This design was run with modified .lib files in place of the original ASAP7 PDK's. Gate delays, capacitances and power were changed (see the excerpt below), so these are not the results of the original ASAP7. The PDK's .lef, .gds and wire RC files are unchanged.

===== src/rtl/sccpu_run_ctrl_pkg.sv =====
// -----------------------------------------------------------------------------
// sccpu_run_ctrl_pkg
//   Shared definitions for the single-cycle CPU run/step/halt sequencer.
//   The state encoding is also consumed by the board display mux, so the
//   numeric values of run_state_t must stay fixed.
//
//   Contents:
//     DEF_SYNC_STAGES / DEF_CNT_W / DEF_BURST_W : default widths and depths
//     run_state_t                               : FSM state encoding (3 bits)
//     btn_pulse_t                               : one-cycle button pulses
// -----------------------------------------------------------------------------
package sccpu_run_ctrl_pkg;

    localparam int DEF_SYNC_STAGES = 2;   // flops per button synchronizer
    localparam int DEF_CNT_W       = 32;  // retired-instruction counter width
    localparam int DEF_BURST_W     = 16;  // burst length width

    // Encodings are visible on the display; do not renumber.
    typedef enum logic [2:0] {
        ST_HALT  = 3'd0,
        ST_RUN   = 3'd1,
        ST_STEP  = 3'd2,
        ST_BURST = 3'd3,
        ST_BRK   = 3'd4
    } run_state_t;

    // One-cycle pulses from the four button front ends.
    typedef struct packed {
        logic halt;
        logic step;
        logic burst;
        logic run;
    } btn_pulse_t;

endpackage : sccpu_run_ctrl_pkg


===== src/rtl/sccpu_run_ctrl_btn_sync_edge.sv =====
// -----------------------------------------------------------------------------
// sccpu_run_ctrl_btn_sync_edge
//   Brings one asynchronous push-button level into the clk domain and turns
//   its rising edge into a single-cycle pulse.
//
//   A button that rises before clock edge 1 is captured at edge 1, reaches
//   the last synchronizer flop at edge SYNC_STAGES and shows up as a pulse
//   during the following cycle, so the consumer acts on it at edge
//   SYNC_STAGES+1. Holding the button produces no further pulses.
//
//   Ports:
//     clk    in  1  system clock
//     rstn   in  1  asynchronous active-low reset (clears all flops)
//     btn    in  1  raw asynchronous button level
//     pulse  out 1  one-cycle pulse on a synchronized rising edge
// -----------------------------------------------------------------------------
module sccpu_run_ctrl_btn_sync_edge
    import sccpu_run_ctrl_pkg::*;
#(
    parameter int SYNC_STAGES = DEF_SYNC_STAGES  // must be >= 2
) (
    input  logic clk,
    input  logic rstn,
    input  logic btn,
    output logic pulse
);

    logic [SYNC_STAGES-1:0] sync_q;
    logic                   prev_q;

    // NOTE: sequential state is written only with non-blocking assignments so
    // every flop samples the pre-edge value of its neighbour; blocking here
    // would collapse the synchronizer chain into a single stage.
    always_ff @(posedge clk or negedge rstn) begin
        if (!rstn) begin
            sync_q <= '0;
            prev_q <= 1'b0;
        end else begin
            sync_q <= {sync_q[SYNC_STAGES-2:0], btn};
            prev_q <= sync_q[SYNC_STAGES-1];
        end
    end

    // Edge detector: high only in the first cycle the synchronized level is 1.
    assign pulse = sync_q[SYNC_STAGES-1] & ~prev_q;

endmodule : sccpu_run_ctrl_btn_sync_edge


===== src/rtl/sccpu_run_ctrl.sv =====
// -----------------------------------------------------------------------------
// sccpu_run_ctrl
//   Run/step/halt sequencer for the single-cycle CPU. Generates cpu_en, the
//   enable that gates PC advance and register-file/memory writes in the core.
//   Supports free run, single step, N-instruction burst and a PC breakpoint,
//   and counts retired instructions for the display.
//
//   Ports:
//     clk        in   1        system clock, all state on rising edge
//     rstn       in   1        asynchronous active-low reset
//     run_btn    in   1        async level; rising edge starts free run
//     step_btn   in   1        async level; rising edge executes one instruction
//     burst_btn  in   1        async level; rising edge executes burst_len instr
//     halt_btn   in   1        async level; rising edge stops
//     burst_len  in   BURST_W  burst length, sampled when a burst is accepted
//     bp_en      in   1        breakpoint enable (static switch)
//     bp_addr    in   32       breakpoint PC
//     pc         in   32       current PC from the core
//     cpu_en     out  1        core advance/write enable for this cycle
//     state      out  3        encoded FSM state (run_state_t) for display
//     bp_hit     out  1        high while stopped at the breakpoint
//     instr_cnt  out  CNT_W    instructions retired since reset (wraps)
// -----------------------------------------------------------------------------
module sccpu_run_ctrl
    import sccpu_run_ctrl_pkg::*;
#(
    parameter int SYNC_STAGES = DEF_SYNC_STAGES,
    parameter int CNT_W       = DEF_CNT_W,
    parameter int BURST_W     = DEF_BURST_W
) (
    input  logic               clk,
    input  logic               rstn,
    input  logic               run_btn,
    input  logic               step_btn,
    input  logic               burst_btn,
    input  logic               halt_btn,
    input  logic [BURST_W-1:0] burst_len,
    input  logic               bp_en,
    input  logic [31:0]        bp_addr,
    input  logic [31:0]        pc,
    output logic               cpu_en,
    output logic [2:0]         state,
    output logic               bp_hit,
    output logic [CNT_W-1:0]   instr_cnt
);

    // -------------------------------------------------------------------------
    // Button front ends
    // -------------------------------------------------------------------------
    btn_pulse_t pls;

    sccpu_run_ctrl_btn_sync_edge #(.SYNC_STAGES(SYNC_STAGES)) u_sync_halt (
        .clk   (clk),
        .rstn  (rstn),
        .btn   (halt_btn),
        .pulse (pls.halt)
    );

    sccpu_run_ctrl_btn_sync_edge #(.SYNC_STAGES(SYNC_STAGES)) u_sync_step (
        .clk   (clk),
        .rstn  (rstn),
        .btn   (step_btn),
        .pulse (pls.step)
    );

    sccpu_run_ctrl_btn_sync_edge #(.SYNC_STAGES(SYNC_STAGES)) u_sync_burst (
        .clk   (clk),
        .rstn  (rstn),
        .btn   (burst_btn),
        .pulse (pls.burst)
    );

    sccpu_run_ctrl_btn_sync_edge #(.SYNC_STAGES(SYNC_STAGES)) u_sync_run (
        .clk   (clk),
        .rstn  (rstn),
        .btn   (run_btn),
        .pulse (pls.run)
    );

    // -------------------------------------------------------------------------
    // Sequencer state
    // -------------------------------------------------------------------------
    run_state_t         state_q;
    logic [BURST_W-1:0] cnt_q;     // instructions left in the current burst
    logic               skip_q;    // suppress the breakpoint for one retire

    // skip_q lets a resume from BRK execute the instruction at bp_addr once
    // instead of re-trapping on it immediately.
    logic bp_match;
    assign bp_match = bp_en && (pc == bp_addr) && !skip_q;

    // A zero-length burst request is dropped entirely.
    logic burst_ok;
    assign burst_ok = pls.burst && (burst_len != '0);

    // Any request that moves the FSM out of HALT/BRK (halt handled first).
    logic start_req;
    assign start_req = pls.step || burst_ok || pls.run;

    // cpu_en is combinational so the core advances in the very cycle the
    // sequencer decides to execute; a breakpoint match blocks the instruction
    // at bp_addr from retiring.
    // NOTE: every signal driven in always_comb gets a default first so no
    // path through the case leaves it unassigned and infers a latch.
    always_comb begin
        cpu_en = 1'b0;
        unique case (state_q)
            ST_STEP:         cpu_en = 1'b1;
            ST_RUN,
            ST_BURST:        cpu_en = !bp_match;
            ST_HALT, ST_BRK: cpu_en = 1'b0;
            default:         cpu_en = 1'b0;
        endcase
    end

    // Single FSM block: state, burst counter, skip flag, registered bp_hit
    // and the retired-instruction counter all update together.
    always_ff @(posedge clk or negedge rstn) begin
        if (!rstn) begin
            state_q   <= ST_HALT;
            cnt_q     <= '0;
            skip_q    <= 1'b0;
            bp_hit    <= 1'b0;
            instr_cnt <= '0;
        end else begin
            if (cpu_en) begin
                instr_cnt <= instr_cnt + CNT_W'(1);
                skip_q    <= 1'b0;
            end

            if (pls.halt) begin
                // Halt wins over every other pulse from any state.
                state_q <= ST_HALT;
                cnt_q   <= '0;
                bp_hit  <= 1'b0;
            end else begin
                unique case (state_q)
                    ST_HALT, ST_BRK: begin
                        if (start_req) begin
                            bp_hit <= 1'b0;
                            if (state_q == ST_BRK) begin
                                skip_q <= 1'b1;
                            end
                        end
                        if (pls.step) begin
                            state_q <= ST_STEP;
                        end else if (burst_ok) begin
                            state_q <= ST_BURST;
                            cnt_q   <= burst_len;
                        end else if (pls.run) begin
                            state_q <= ST_RUN;
                        end
                    end

                    ST_STEP: begin
                        // Exactly one enabled cycle, breakpoints ignored.
                        state_q <= ST_HALT;
                    end

                    ST_RUN: begin
                        if (bp_match) begin
                            state_q <= ST_BRK;
                            bp_hit  <= 1'b1;
                        end
                    end

                    ST_BURST: begin
                        if (bp_match) begin
                            state_q <= ST_BRK;
                            bp_hit  <= 1'b1;
                        end else begin
                            cnt_q <= cnt_q - BURST_W'(1);
                            if (cnt_q == BURST_W'(1)) begin
                                state_q <= ST_HALT;
                            end
                        end
                    end

                    default: begin
                        state_q <= ST_HALT;
                        bp_hit  <= 1'b0;
                    end
                endcase
            end
        end
    end

    assign state = state_q;

endmodule : sccpu_run_ctrl

===== config.mk =====
export PLATFORM = asap7
export DESIGN_NAME = sccpu_run_ctrl
export DESIGN_NICKNAME = d
export VERILOG_FILES = /design/src/rtl/sccpu_run_ctrl_pkg.sv /design/src/rtl/sccpu_run_ctrl_btn_sync_edge.sv /design/src/rtl/sccpu_run_ctrl.sv
export SDC_FILE = /design/constraint.sdc
export NUM_CORES = 1
export LEC_CHECK = 0
export ABC_CLOCK_PERIOD_IN_PS = 1730
export BUFFER_PORTS_ARGS = -buffer_cell BUFx3_ASAP7_75t_R
export CORE_ASPECT_RATIO = 1.4
export CORE_MARGIN = 1.2
export CORE_UTILIZATION = 58
export CORNER = WC
export CTS_CLUSTER_DIAMETER = 8
export CTS_CLUSTER_SIZE = 30
export DETAILED_ROUTE_END_ITERATION = 16
export PLACE_DENSITY = 0.87
export RECOVER_POWER = 25
export SYNTH_ARGS = -nofsm -noshare
export SYNTH_HDL_FRONTEND = slang
export SYNTH_SLANG_ARGS = --single-unit
export WC_NLDM_LIB_FILES = /design/modified/asap7sc7p5t_AO_RVT_SS_nldm_211120.lib /design/modified/asap7sc7p5t_INVBUF_RVT_SS_nldm_220122.lib /design/modified/asap7sc7p5t_OA_RVT_SS_nldm_211120.lib /design/modified/asap7sc7p5t_SIMPLE_RVT_SS_nldm_211120.lib /design/modified/asap7sc7p5t_SEQ_RVT_SS_nldm_220123.lib

===== constraint.sdc =====
# times in ps, capacitances in fF
create_clock -name clk -period 1730 [get_ports clk]
set_clock_uncertainty 10 [all_clocks]
set_input_delay 346 -clock clk [delete_from_list [all_inputs] [get_ports clk]]
set_output_delay 346 -clock clk [all_outputs]
set_load 2 [all_outputs]

===== asap7_excerpts/config.mk =====
# Excerpt of asap7/config.mk
# A value set with ?= is a default, which the design's own settings replace.
export DONT_USE_CELLS          = *x1p*_ASAP7* *xp*_ASAP7*
export DONT_USE_CELLS          += SDF* ICG*
export MIN_ROUTING_LAYER       ?= M2
export MIN_CLK_ROUTING_LAYER   ?= M4
export MAX_ROUTING_LAYER       ?= M7

===== asap7_excerpts/tech.lef =====
# Excerpt of asap7/lef/asap7_tech_1x_201209.lef
LAYER M2
  TYPE ROUTING ;
  DIRECTION HORIZONTAL ;
  WIDTH 0.018 ;
  PITCH 0.045 0.036 ;
END M2
LAYER M3
  TYPE ROUTING ;
  DIRECTION VERTICAL ;
  PITCH 0.036 ;
  WIDTH 0.018 ;
END M3
LAYER M4
  TYPE ROUTING ;
  DIRECTION HORIZONTAL ;
  PITCH 0.048 ;
  WIDTH 0.024 ;
END M4
LAYER M5
  TYPE ROUTING ;
  DIRECTION VERTICAL ;
  PITCH 0.048 ;
  WIDTH 0.024 ;
END M5
LAYER M6
  TYPE ROUTING ;
  DIRECTION HORIZONTAL ;
  PITCH 0.064 ;
  WIDTH 0.032 ;
END M6
LAYER M7
  TYPE ROUTING ;
  DIRECTION VERTICAL ;
  PITCH 0.064 ;
  WIDTH 0.032 ;
  TYPE ROUTING ;
  DIRECTION VERTICAL ;
END M7
# Excerpt of asap7/lef/asap7sc7p5t_28_R_1x_220121a.lef
SITE asap7sc7p5t
  CLASS CORE ;
  SIZE 0.054 BY 0.270 ;
END asap7sc7p5t

===== asap7_excerpts/setRC.tcl =====
# Excerpt of asap7/setRC.tcl
# Resistance in kohm and capacitance in fF, per um of wire. Final timing uses extracted values instead.
set_layer_rc -layer M2 -resistance 4.62311E-02 -capacitance 1.84542E-01
set_layer_rc -layer M3 -resistance 3.63251E-02 -capacitance 1.53955E-01
set_layer_rc -layer M4 -resistance 2.03083E-02 -capacitance 1.89434E-01
set_layer_rc -layer M5 -resistance 1.93005E-02 -capacitance 1.71593E-01
set_layer_rc -layer M6 -resistance 1.18619E-02 -capacitance 1.76146E-01
set_layer_rc -layer M7 -resistance 1.25311E-02 -capacitance 1.47030E-01
set_wire_rc -signal -resistance 3.23151E-02 -capacitance 1.73323E-01
set_wire_rc -clock -resistance 5.13971E-02 -capacitance 1.44549E-01

===== asap7_excerpts/modified/cells.lib =====
/* modified .lib (not the original values) */
/* An excerpt, not the whole library; the values are the modified ones that the flow read. Cells:
   for some kinds of gate, the type with the most total area after synthesis of the first run. Some
   cells of the worst setup path after synthesis of the first run are included. Some of that path's
   arcs have their delay table, with only the index points near the path's slews and loads. Of an
   arc's conditions, only those that set its delay on the path are kept. Further tables are
   examples, with their first few index points only. Units and nominal conditions, the same in each
   file, are given once. Other cells, attributes and tables are omitted. */
/* /design/modified/asap7sc7p5t_AO_RVT_SS_nldm_211120.lib (modified) */
library (asap7sc7p5t_AO_RVT_SS_nldm_211120) {
  delay_model : table_lookup;
  capacitive_load_unit (1,ff);
  leakage_power_unit : "1pW";
  time_unit : "1ps";
  voltage_unit : "1V";
  nom_voltage : 0.63;
  lu_table_template (delay_template_7x7_x1) {
    variable_1 : input_net_transition;
    variable_2 : total_output_net_capacitance;
  }
  power_lut_template (power_template_7x7_x1) {
    variable_1 : input_transition_time;
    variable_2 : total_output_net_capacitance;
  }
  cell (AO21x1_ASAP7_75t_R) {
    area : 0.08748;
    leakage_power () {
      value : 670.139;
    }
    pin (Y) {
      direction : output;
      function : "(A1 * A2) + (B)";
      internal_power () {
        related_pin : "B";
        when : "(!A1 * !A2)";
        rise_power (power_template_7x7_x1) {
          index_1 ("5, 10, 20");
          index_2 ("0.72, 1.44, 2.88");
          values ( \
            "0.0644026, 0.0665153, 0.0681299", \
            "0.062537, 0.0647315, 0.0664987", \
            "0.0591071, 0.0610487, 0.0632473" \
          );
        }
      }
    }
    pin (A1) {
      direction : input;
      capacitance : 0.45791;
    }
    pin (A2) {
      direction : input;
      capacitance : 0.470144;
    }
    pin (B) {
      direction : input;
      capacitance : 0.470935;
    }
  }
  cell (AO31x2_ASAP7_75t_R) {
    area : 0.23328;
    pin (Y) {
      direction : output;
      function : "(A1 * A2 * A3) + (B)";
      timing () {
        related_pin : "A3";
        timing_sense : positive_unate;
        timing_type : combinational;
        cell_rise (delay_template_7x7_x1) {
          index_1 ("20, 40, 80");
          index_2 ("2.88, 5.76");
          values ( \
            "31.8039, 39.8934", \
            "34.7566, 42.8263", \
            "39.7298, 47.9037" \
          );
        }
      }
    }
    pin (A1) {
      direction : input;
      capacitance : 0.912116;
    }
    pin (A2) {
      direction : input;
      capacitance : 0.847468;
    }
    pin (A3) {
      direction : input;
      capacitance : 0.839165;
    }
    pin (B) {
      direction : input;
      capacitance : 0.764706;
    }
  }
}
/* /design/modified/asap7sc7p5t_INVBUF_RVT_SS_nldm_220122.lib (modified) */
library (asap7sc7p5t_INVBUF_RVT_SS_nldm_211120) {
  lu_table_template (delay_template_7x7_x1) {
    variable_1 : input_net_transition;
    variable_2 : total_output_net_capacitance;
  }
  cell (BUFx2_ASAP7_75t_R) {
    area : 0.0729;
    leakage_power () {
      value : 848.655;
    }
    pin (Y) {
      direction : output;
      function : "A";
      timing () {
        related_pin : "A";
        timing_sense : positive_unate;
        timing_type : combinational;
        cell_rise (delay_template_7x7_x1) {
          index_1 ("20, 40");
          index_2 ("2.88, 5.76, 11.52");
          values ( \
            "49.942, 63.6727, 90.2126", \
            "59.6342, 73.3776, 99.7985" \
          );
        }
      }
    }
    pin (A) {
      direction : input;
      capacitance : 0.51663;
    }
  }
  cell (INVx1_ASAP7_75t_R) {
    area : 0.04374;
    leakage_power () {
      value : 636.442;
    }
    pin (Y) {
      direction : output;
      function : "!A";
      timing () {
        related_pin : "A";
        timing_sense : negative_unate;
        timing_type : combinational;
        cell_fall (delay_template_7x7_x1) {
          index_1 ("40, 80, 160");
          index_2 ("1.44, 2.88, 5.76");
          values ( \
            "30.8289, 41.8207, 60.093", \
            "42.2539, 57.6764, 80.3606", \
            "57.4694, 78.721, 110.921" \
          );
        }
      }
    }
    pin (A) {
      direction : input;
      capacitance : 0.654006;
    }
  }
}
/* /design/modified/asap7sc7p5t_OA_RVT_SS_nldm_211120.lib (modified) */
library (asap7sc7p5t_OA_RVT_SS_nldm_211120) {
  lu_table_template (delay_template_7x7_x1) {
    variable_1 : input_net_transition;
    variable_2 : total_output_net_capacitance;
  }
  cell (OAI21x1_ASAP7_75t_R) {
    area : 0.11664;
    leakage_power () {
      value : 1393.72;
    }
    pin (Y) {
      direction : output;
      function : "(!A1 * !A2) + (!B)";
      timing () {
        related_pin : "A1";
        timing_sense : negative_unate;
        timing_type : combinational;
        cell_rise (delay_template_7x7_x1) {
          index_1 ("5, 10");
          index_2 ("0.72, 1.44");
          values ( \
            "11.7874, 15.4349", \
            "12.8879, 16.518" \
          );
        }
      }
    }
    pin (A1) {
      direction : input;
      capacitance : 1.23389;
    }
    pin (A2) {
      direction : input;
      capacitance : 1.04924;
    }
    pin (B) {
      direction : input;
      capacitance : 1.40107;
    }
  }
}
/* /design/modified/asap7sc7p5t_SIMPLE_RVT_SS_nldm_211120.lib (modified) */
library (asap7sc7p5t_SIMPLE_RVT_SS_nldm_211120) {
  lu_table_template (delay_template_7x7_x1) {
    variable_1 : input_net_transition;
    variable_2 : total_output_net_capacitance;
  }
  power_lut_template (power_template_7x7_x1) {
    variable_1 : input_transition_time;
    variable_2 : total_output_net_capacitance;
  }
  cell (AND2x2_ASAP7_75t_R) {
    area : 0.08748;
    leakage_power () {
      value : 1219.57;
    }
    pin (Y) {
      direction : output;
      function : "(A * B)";
    }
    pin (A) {
      direction : input;
      capacitance : 0.465396;
    }
    pin (B) {
      direction : input;
      capacitance : 0.510004;
    }
  }
  cell (AND5x1_ASAP7_75t_R) {
    area : 0.11664;
    pin (Y) {
      direction : output;
      function : "(A * B * C * D * E)";
      timing () {
        related_pin : "A";
        timing_sense : positive_unate;
        timing_type : combinational;
        cell_rise (delay_template_7x7_x1) {
          index_1 ("10, 20, 40, 80");
          index_2 ("5.76, 11.52");
          values ( \
            "106.59, 153.837", \
            "109.329, 156.584", \
            "116.212, 163.457", \
            "128.815, 176.071" \
          );
        }
      }
    }
    pin (A) {
      direction : input;
      capacitance : 0.500265;
    }
    pin (B) {
      direction : input;
      capacitance : 0.450409;
    }
    pin (C) {
      direction : input;
      capacitance : 0.449032;
    }
    pin (D) {
      direction : input;
      capacitance : 0.448733;
    }
    pin (E) {
      direction : input;
      capacitance : 0.488274;
    }
  }
  cell (NAND2x1_ASAP7_75t_R) {
    area : 0.08748;
    leakage_power () {
      value : 560.945;
    }
    pin (Y) {
      direction : output;
      function : "(!A) + (!B)";
      timing () {
        related_pin : "A";
        timing_sense : negative_unate;
        timing_type : combinational;
        cell_rise (delay_template_7x7_x1) {
          index_1 ("5, 10");
          index_2 ("0.72, 1.44");
          values ( \
            "19.4741, 25.6491", \
            "21.6132, 27.8412" \
          );
        }
      }
    }
    pin (A) {
      direction : input;
      capacitance : 1.06363;
    }
    pin (B) {
      direction : input;
      capacitance : 1.06311;
    }
  }
  cell (NOR2x1_ASAP7_75t_R) {
    area : 0.08748;
    leakage_power () {
      value : 906.195;
    }
    pin (Y) {
      direction : output;
      function : "(!A * !B)";
      timing () {
        related_pin : "A";
        timing_sense : negative_unate;
        timing_type : combinational;
        cell_rise (delay_template_7x7_x1) {
          index_1 ("5, 10, 20");
          index_2 ("0.72, 1.44, 2.88");
          values ( \
            "14.2236, 18.9667, 28.3494", \
            "15.8883, 20.6666, 30.0879", \
            "18.7702, 23.5842, 33.0628" \
          );
        }
      }
    }
    pin (A) {
      direction : input;
      capacitance : 1.12825;
    }
    pin (B) {
      direction : input;
      capacitance : 1.14678;
    }
  }
  cell (OR4x2_ASAP7_75t_R) {
    area : 0.11664;
    leakage_power () {
      value : 1062.63;
    }
    pin (Y) {
      direction : output;
      function : "(A) + (B) + (C) + (D)";
      timing () {
        related_pin : "A";
        timing_sense : positive_unate;
        timing_type : combinational;
        cell_rise (delay_template_7x7_x1) {
          index_1 ("5, 10");
          index_2 ("1.44, 2.88, 5.76");
          values ( \
            "28.7529, 35.4958, 48.0137", \
            "31.1557, 37.8843, 50.4102" \
          );
        }
      }
    }
    pin (A) {
      direction : input;
      capacitance : 0.618694;
    }
    pin (B) {
      direction : input;
      capacitance : 0.5687;
    }
    pin (C) {
      direction : input;
      capacitance : 0.566044;
    }
    pin (D) {
      direction : input;
      capacitance : 0.586079;
    }
  }
  cell (TIEHIx1_ASAP7_75t_R) {
    area : 0.04374;
    leakage_power () {
      value : 0.54169;
    }
    pin (H) {
      direction : output;
      function : "1";
    }
  }
  cell (XNOR2x2_ASAP7_75t_R) {
    area : 0.16038;
    leakage_power () {
      value : 2755.17;
    }
    pin (Y) {
      direction : output;
      function : "(A * B) + (!A * !B)";
      timing () {
        related_pin : "A";
        timing_sense : negative_unate;
        timing_type : combinational;
        when : "!B";
        cell_rise (delay_template_7x7_x1) {
          index_1 ("5, 10, 20");
          index_2 ("1.44, 2.88, 5.76");
          values ( \
            "38.7316, 43.3947, 51.9632", \
            "39.9274, 44.5907, 53.16", \
            "42.1537, 46.8251, 55.4062" \
          );
        }
      }
      internal_power () {
        related_pin : "B";
        when : "!A";
        rise_power (power_template_7x7_x1) {
          index_1 ("5, 10, 20");
          index_2 ("1.44, 2.88, 5.76");
          values ( \
            "0.326406, 0.331063, 0.335571", \
            "0.323419, 0.327978, 0.332504", \
            "0.320473, 0.325058, 0.329606" \
          );
        }
      }
    }
    pin (A) {
      direction : input;
      capacitance : 1.18187;
    }
    pin (B) {
      direction : input;
      capacitance : 1.12502;
    }
  }
}
/* /design/modified/asap7sc7p5t_SEQ_RVT_SS_nldm_220123.lib (modified) */
library (asap7sc7p5t_SEQ_RVT_SS_nldm_220123) {
  lu_table_template (delay_template_7x7) {
    variable_1 : input_net_transition;
    variable_2 : total_output_net_capacitance;
  }
  power_lut_template (passive_power_template_7x1) {
    variable_1 : input_transition_time;
  }
  cell (DFFASRHQNx1_ASAP7_75t_R) {
    area : 0.37908;
    leakage_power () {
      value : 2602.85;
    }
    pin (QN) {
      direction : output;
      function : "IQN";
      timing () {
        related_pin : "CLK";
        timing_sense : non_unate;
        timing_type : rising_edge;
        cell_rise (delay_template_7x7) {
          index_1 ("5, 10");
          index_2 ("0.72, 1.44, 2.88");
          values ( \
            "97.2803, 107.769, 125.161", \
            "99.6565, 110.164, 127.552" \
          );
        }
      }
    }
    pin (CLK) {
      direction : input;
      capacitance : 0.581536;
      internal_power () {
        when : "(!D * !RESETN * !SETN * !QN)";
        rise_power (passive_power_template_7x1) {
          index_1 ("5, 10, 20");
          values ( \
            "0.267458, 0.265477, 0.26234" \
          );
        }
      }
    }
    pin (D) {
      direction : input;
      capacitance : 0.707267;
    }
    pin (RESETN) {
      direction : input;
      capacitance : 0.943394;
    }
    pin (SETN) {
      direction : input;
      capacitance : 1.37539;
    }
    ff (IQN,IQNN) {
      clear : "!SETN";
      clocked_on : "CLK";
      next_state : "!D";
      preset : "!RESETN";
    }
  }
}

(results with the modified .lib)
# == Use of the excerpt's cells after synthesis of the first run ==
# synth_cell_usage
cell,count,area_um2
DFFASRHQNx1,65,24.640
XNOR2x2,47,7.538
AO21x1,30,2.624
INVx1,55,2.406
AND2x2,22,1.925
OR4x2,12,1.400
BUFx2,18,1.312
NOR2x1,14,1.225
NAND2x1,11,0.962
OAI21x1,5,0.583
AND5x1,3,0.350
AO31x2,1,0.233
TIEHIx1,1,0.044
other types (22),113,13.355
total,397,58.597

# == Slew, load and delay along the worst setup path after synthesis of the first run ==
# OpenSTA, ideal clock, no wires.
# synth_launch
kind,input to output
port_arrival_ps,346.0
# synth_path_arcs
cell,arc,edges,input_slew_ps,load_cap_fF,arc_delay_ps
XNOR2x2,A -> Y,fall -> rise,0.0,0.49,34.5
AND5x1,E -> Y,rise -> rise,11.8,0.50,73.4
AND5x1,A -> Y,rise -> rise,28.3,0.57,69.6
AND4x1,A -> Y,rise -> rise,29.3,3.72,85.5
AO31x2,A3 -> Y,rise -> rise,79.6,4.53,44.4
BUFx2,A -> Y,rise -> rise,33.1,8.86,84.3
INVx1,A -> Y,rise -> fall,96.7,2.00,51.9
# synth_capture
arrival_ps,789.6
required_time_ps,1374.0
path_slack_ps,584.4

(results with the modified .lib)
==> results of run 1 <==
==> metrics by stage <==
| stage | instances | utilization [%] | total power, uW |
|---|---|---|---|
| 3_5_place_dp | 650 | 74.72 | 142.7 |
| 5_1_grt | 666 | 76.25 | 172.2 |
| 6_report | 666 | 76.25 | 166.3 |
| 2_1_floorplan | 461 | - | 128.7 |
| 4_1_cts | 666 | 76.36 | 166.0 |
| 3_3_place_gp | 650 | 74.72 | 141.3 |
==> metal layers <==
metal  vias up  part of all wire, %  GRT usage [%]
M1        1635                    -              -
M7           -                    0              0
M6           2                    0              0
M2        2322                   29          18.33
M4         105                   10          3.117
M3         337                   51          20.06
M5           3                  9.4          6.620
==> power groups by stage <==
stage | combinational [uW] | clock, uW | sequential, uW
finish | 75.0 | 24.1 | 67.2
detailed placement | 74.5 | 0 | 68.2
floorplan | 62.2 | 0 | 66.5
global route | 78.7 | 25.5 | 68.0
CTS | 74.8 | 24.3 | 66.9
global placement | 73.4 | 0 | 67.9
==> cells by family (layout without fill, tap and decap cells) <==
| family | after synthesis | in the layout |
|---|---|---|
| and+or+nand+nor | 122 | 122 |
| xor gates and xnor gates | 63 | 63 |
| buffers and inverters | 77 | 196 |
| DFF | 65 | 65 |
| other | 1 | 65 |
| AOI/OAI and AO/OA | 69 | 69 |
==> cell type report <==
cell class,instances,share of cell area (%)
tap,86,3.363
clock buffer,11,1.544
inverter,55,3.226
tie,65,3.812
multi-input combinational,254,39.86
sequential,65,33.04
clock inverter,5,0.6061
timing repair buffer,125,14.55
==> cell usage after synthesis, types with 9 or more instances <==
library cell,number
DFFASRHQNx1,65
INVx1,55
XNOR2x2,47
AO21x1,30
AND2x2,22
BUFx2,18
AND4x1,14
NOR2x1,14
OR3x1,12
OR4x2,12
AO32x1,11
NAND2x1,11
AOI21x1,9
==> sequential cells by signal, indices dropped and copies added (netlist names) <==
name and cells:
bp_hit 1, u_sync_halt.sync_q 2, skip_q 1, cnt_q 16, u_sync_halt.prev_q 1, u_sync_run.prev_q 1
state 3, u_sync_burst.prev_q 1, instr_cnt 32, u_sync_step.sync_q 2, u_sync_step.prev_q 1, u_sync_run.sync_q 2
u_sync_burst.sync_q 2
==> path summary, 6_finish.rpt <==
| kind | start | end | depth (start not counted) |
|---|---|---|---|
| worst min register to register | u_sync_burst.sync_q[0] | u_sync_burst.sync_q[1] | 1 |
| max in group asynchronous | rstn | instr_cnt[25] | 2 |
| worst max register to register | instr_cnt[1] | instr_cnt[26] | 5 |
| worst min-delay path | u_sync_burst.sync_q[0] | u_sync_burst.sync_q[1] | 1 |
| worst max-delay path | pc[31] | cpu_en | 8 |
| min in group asynchronous | rstn | cnt_q[15] | 1 |
==> run summary, run 1 <==
The buffer count from post-CTS setup fixing is 0. The setup slack after placement is around 510 ps. In this run the cell area measured after placement is between 70 and 80 um2.

The clock input transition at the sequential cells of the worst setup and hold paths is ~56 ps. The clock share of power came out at between 10% and 20%. The least setup slack across all paths after layout came out at about 500 ps. The time the worst path needs with I/O delays and setup came out at about 1200 ps. Wire segments on M4 add up to 128 um in the final route. The analysis attributes to cell leakage a power of roughly 0.48 uW. VDD sags by at most around 870 uV. The cell family contributing the most delay on the critical path is simple AND/OR/NAND/NOR gates.

The area growth from synthesis to layout is 27.27%. The final reports fail on max-slew violations. The maximum fanout encountered on the critical timing path came out at 36.

The number of hold violations in the final report is 0. Internal power comes to 98.48 uW. The top cell types in the final layout, fill and taps aside, are BUFx3 (119), DFFASRHQNx1 (65), TIEHIx1 (65). Setup violations remaining at the end of the flow were counted as 0. The relative max-transition margin came out at -51.58%. The average size of a mapped cell came out at between 0.1 and 0.15 um2. The CTS tree is built. The number of rows created at floorplan is 43.

The transition at the pin with the smallest max-transition slack is between 400 and 500 ps. The top flip-flop cell by instance count after synthesis is DFFASRHQNx1. Synthesis inferred 65 register bits. The setup TNS after final layout came out at 0 ps. The final max-slew violation count is 41.

The number of buffers inserted by hold repair at cts is 0. After synthesis, the largest family of logic cells by area is simple AND/OR/NAND/NOR gates. The DRC marker count from the first detailed-route iteration came out at around 120. Summed over all nets, the switching power comes to between 60 and 70 uW. Walking the worst path, the cells encountered are BUFx3, XNOR2x2, AND5x1, AND5x1, AND4x1, AO31x2, INVx1, BUFx3. The pre-antenna-repair detailed-routing pass consisted of 4 iterations. The deepest level of the CTS H-tree is 3. The width of the die came out at around 11 um. The worst setup path is launched from an input port.

The post-cts repair resize count is 0. The chip height came out at around 14 um. For this run, asynchronously set or reset flops after synthesis account for between 90% and 100%.

The synthesized cell area is 58.60 um2. CTS saw 65 sinks. After synthesis, flip-flops and latches occupy between 40% and 50% of the total area.

The run finished, with violations left. The biggest area consumer among synthesized cells is DFFASRHQNx1. The routed wire length is ~1.2 mm. The DRC violation count after routing came out at 0. The synthesized instance count is 397. The library cell used most frequently in the layout, excluding fill and tap cells, is BUFx3. The endpoint required time on the critical path is between 1000 and 1500 ps. The area fraction in compound gates after synthesis is around an eighth.

The power share of the sequential group came out at a little over 40%. The fraction of power spent switching nets is around 40%. The tree is rooted in a BUFx4. Entering global routing, the biggest net connects 41 pins.

The detailed-route vias per instance is between 6 and 7. The critical path contains buffers and inverters numbering 3 combined. In this run, the combinational gates consume approximately 45% of the power. The largest stage delay on the critical path came out at a little over 100 ps. The reg2reg setup slack is around 910 ps. For this run, the total global-route usage over all layers was measured as roughly a tenth. The total number of nets in the final design is 662. The routed via count is approximately 4400. The fill cell total of the finished layout came out at 490. By area the synthesized netlist is led by DFFASRHQNx1 (42%), XNOR2x2 (13%), AO21x1 (4.5%). For this run, the number of Yosys warnings is 1.

For this design the ratio of total power to cell area is between 2000 and 2500 nW/um2. Final hold analysis gives a worst-case slack of between 80 and 90 ps. Of the post-synthesis cell area, the dominant cell type holds between 40 and 50%. The routability-driven placement congestion ratio is 0.6026. The simple-gate share of the synthesized area is roughly 20%.

For this block, wires on M2 add up to approximately 360 um. The XOR/XNOR share of the synthesized area came out at between 10% and 20%. The total die area came out at roughly 160 um2.

The number of global-route vias before repair came to between 4000 and 5000. For this design the top-level I/O count stands at ~120. The library cell contributing the largest single delay on the critical path is AO31x2. In this run, distinct cell masters in the synthesized netlist total 35.

The first-pass GRT wire length is a little over 2 mm. The multi-input combinational cells in the finished layout cover a total of between 20 and 30 um2. The endpoint kind of the worst setup timing path is an output pin. The average routed wire per standard cell came out at between 1.5 and 2 um. No sink is reached through more buffers than the 2 on the longest clock path. After routing the design area is 74.58 um2.

The synthesized netlist devotes 0% of its cell area to adder and majority cells. Max-cap violations in this run came to 0. Once the floorplan was initialized, standard cells occupied approximately three fifths of the core.

The critical path is of the input port to output pin type. Of the available clock period, the critical path in the final layout requires between 70 and 80%. The placeable core region is ~98 um2. The number of buffers inserted during clock tree synthesis is 9. The data arrival at the endpoint of the critical path came out at between 800 and 900 ps. The total half-perimeter wirelength after legalization and detailed placement came out at roughly 990 um. The share of layout cells above drive strength 1 is a little over two fifths. The number of antenna diodes is 0. Setup repair after global routing left no endpoint under its margin.

The number of port buffers came out at 123. The top achievable clock speed came out at 0.8133 GHz. The count of nets left with antenna violations once routing finished came out at 0.

The routed length on M3 came out at 633 um. Global routing finished with a remaining overflow of 0. The min-delay analysis places its worst path in the category register to register.

The clock latency on the worst-skew pair came out at between 100 and 150 ps. The storage element area came out at ~25 um2.
(Power assumes the default switching activity.)
==> run 2, diff against run 1 <==
--- a/config.mk
+++ b/config.mk
@@ -5,16 +5,16 @@
 export SDC_FILE = /design/constraint.sdc
 export NUM_CORES = 1
 export LEC_CHECK = 0
-export ABC_CLOCK_PERIOD_IN_PS = 1730
+export ABC_CLOCK_PERIOD_IN_PS = 1050
 export BUFFER_PORTS_ARGS = -buffer_cell BUFx3_ASAP7_75t_R
 export CORE_ASPECT_RATIO = 1.4
 export CORE_MARGIN = 1.2
-export CORE_UTILIZATION = 58
+export CORE_UTILIZATION = 49
 export CORNER = WC
 export CTS_CLUSTER_DIAMETER = 8
 export CTS_CLUSTER_SIZE = 30
 export DETAILED_ROUTE_END_ITERATION = 16
-export PLACE_DENSITY = 0.87
+export PLACE_DENSITY = 0.79
 export RECOVER_POWER = 25
 export SYNTH_ARGS = -nofsm -noshare
 export SYNTH_HDL_FRONTEND = slang
==> constraint.sdc (replaced) <==
# times in ps, capacitances in fF
create_clock -name clk -period 1050 [get_ports clk]
set_clock_uncertainty 10 [all_clocks]
set_input_delay 210 -clock clk [delete_from_list [all_inputs] [get_ports clk]]
set_output_delay 210 -clock clk [all_outputs]
set_load 2 [all_outputs]
(results with the modified .lib)
==> run 2 against run 1 <==
Combinational power rose by 64%. Register-to-register slack got worse by 670 ps. Largest power group unchanged. Worst hold slack got worse by 30 ps. Final cell count rose by 1.5%. The flow still finishes with violations (max-slew violations).
==> run summary, run 2 (synthesized netlist as in run 1, its figures left out) <==
The width of the die came out at ~12 um. The total number of nets in the final design came out at roughly 660. The chip height came out at about 15 um.

The root buffer cell chosen for the clock tree is BUFx4. The register with the most flip-flops in the final layout is instr_cnt. The total overflow left after global routing is 0. The path class of the tightest hold or removal check is input port to register.

The worst hold slack is 52.96 ps. In the layout the commonest cells are BUFx3 (119), DFFASRHQNx1 (65), TIEHIx1 (65). The worst ir drop on vdd came out at 1317 uV.

The detailed-routing iteration count for the pre-antenna-repair pass is 3. The final critical path takes up 79.90% of the cycle. The setup TNS after final layout came out at 0 ps. The clock input transition at the sequential cells of the worst setup and hold paths came out at roughly 56 ps. The final count of negative-setup-slack endpoints is 0. The commonest non-fill, non-tap cell in the layout is BUFx3. The share of layout cells above drive strength 1 came out at 43.64%. The total track usage came out at 8.578%. The floorplan has 47 rows. The number of nets still failing antenna checks after routing is 0. The detailed router finished its first iteration with 92 violations.

At the pin with the least slew margin, the transition time is around 570 ps. The routability-driven placement congestion ratio is 0.5731. The power per unit of standard cell area is 3764 nW/um2. The number of antenna diodes came out at 0. The deepest level of the CTS H-tree is 3. Using the TritonRoute via totals, the vias-per-cell ratio works out to 6.294. The relative max-transition margin is -78.09%. The register with the most flip-flops in the layout has 32 of them.

The flow ran to the end, but the final reports show violations. The number of buffers inserted by hold repair at cts came out at 0. The power share of the sequential group came out at between 30% and 40%. The critical path class is input port to output pin. The DRC violation count after routing is 0. Per report_power, the combinational group accounts for a little over two fifths of the total. The placed instance count came out at 660. between 100 and 150 I/O pins were placed. The total die area is 178.6 um2. The fraction of power spent switching nets is between 30% and 40%.

The total clock sinks is between 60 and 70. The launching element type of the critical path is an input port. TritonCTS built the clock tree. After floorplanning, the core was sized to cover approximately 120 um2. The routed wire length is about 1.2 mm. In this run the post-CTS setup repair buffer count came out at 0. The fill cell total of the finished layout came out at 609. The final reports fail on max-slew violations. The clock passes through at most 2 buffers. The total half-perimeter wirelength after legalization and detailed placement came out at around 1 mm. The pin count of the biggest net entering global routing came out at 48.

The final max-slew violation count is between 40 and 50. The clock share of power is around 18%. Once the floorplan was initialized, standard cells occupied 50.30% of the core.

The number of hold violations in the final report is 0. The routed via count is between 4000 and 5000. The internal power of the cells totals approximately 180 uW. The worst setup path is captured at an output pin. At the later pin of the worst-skew pair, clock insertion delay measures about 140 ps. The first-pass GRT wire length is 1.972 mm.

The post-cts repair resize count came out at 0. In this run the static leakage power is about 0.48 uW. The time the worst path needs with I/O delays and setup is 839.0 ps. The tool flagged a number of max-cap violations equal to 0. The area growth from synthesis to layout is 29.36%. The average routed wire per standard cell came out at 1.833 um. The number of buffers inserted during clock tree synthesis is 9.

The maximum fanout encountered on the critical timing path is 4. Setup repair after global routing left no endpoint under its margin. The analysis attributes to net switching a power of between 100 and 150 uW. The top achievable clock speed is 1.192 GHz. Once layout is complete, the cells apart from fillers number slightly below 700. For the worst setup path, the data required time is about 830 ps.

The data arrival at the endpoint of the critical path is ~620 ps. The number of port buffers came out at approximately 120. The number of global-route vias before repair is around 4300.
-- run 2: cell count changes in the layout (fill, tap and decap cells not counted) --
| cell | change |
|---|---|
| INVx5 | -2 |
| BUFx2 | +2 |
| BUFx5 | -2 |
| BUFx10 | +2 |
| BUFx24 | +2 |
-- run 2: final timing paths --
path	slack, ps	cells past startpoint	from	to
worst max-delay path	211	8	pc[31]	cpu_en
worst min-delay path	53	1	halt_btn	u_sync_halt.sync_q[0]
worst max register to register	236	5	instr_cnt[1]	instr_cnt[24]
worst min register to register	84	1	u_sync_burst.sync_q[0]	u_sync_burst.sync_q[1]
max in group asynchronous	477	2	rstn	instr_cnt[12]
min in group asynchronous	173	1	rstn	cnt_q[11]
-- run 2: final cells by class --
class	count	area, um2	share of cell area [%]
multi-input cells	254	29.73	39.22
repair buffers	127	10.99	14.50
clock buffers	13	2.202	2.904
inverters	55	2.406	3.174
flip-flops and latches	65	24.64	32.51
tie cells	65	2.843	3.751
clock inverters	3	0.2479	0.3270
well taps	94	2.741	3.616
-- run 2: worst max-delay path, cell delays in order --
cell	delay (ps)
BUFx3	33
XNOR2x2	39
AND5x1	74
AND5x1	71
AND4x1	89
AO31x2	36
INVx1	19
BUFx3	46
-- run 2: power groups by stage --
stage / Clock [uW] / Sequential [uW] / Combinational (uW)
final: 51.9 / 110 / 123
after global routing: 54.6 / 112 / 129
after CTS: 52.6 / 110 / 124
after detailed placement: 0 / 112 / 123
after global placement: 0 / 112 / 122
after floorplan: 0 / 109 / 102
-- run 2: stage by stage --
stage	util, %	instance area, um2	power, uW	setup WS (ps)
final	65.07	75.80	285.3	211.0
after global routing	65.07	75.80	295.7	186.7
after CTS	65.16	75.90	286.2	204.9
after detailed placement	63.05	73.45	235.3	178.0
after global placement	63.05	73.45	233.6	183.8
after floorplan	-	61.40	211.7	176.4
-- run 2: metal layers --
layer | wire length [um] | global-route usage [%] | share of wire [%] | vias up
M4 | 115 | 3.098 | 9.3 | 96
M2 | 381 | 15.96 | 31 | 2276
M1 | - | - | - | 1635
M6 | 0 | 0 | 0 | 0
M7 | 0 | 0 | 0 | -
M5 | 123 | 5.743 | 9.9 | 0
M3 | 619 | 17.43 | 50 | 248
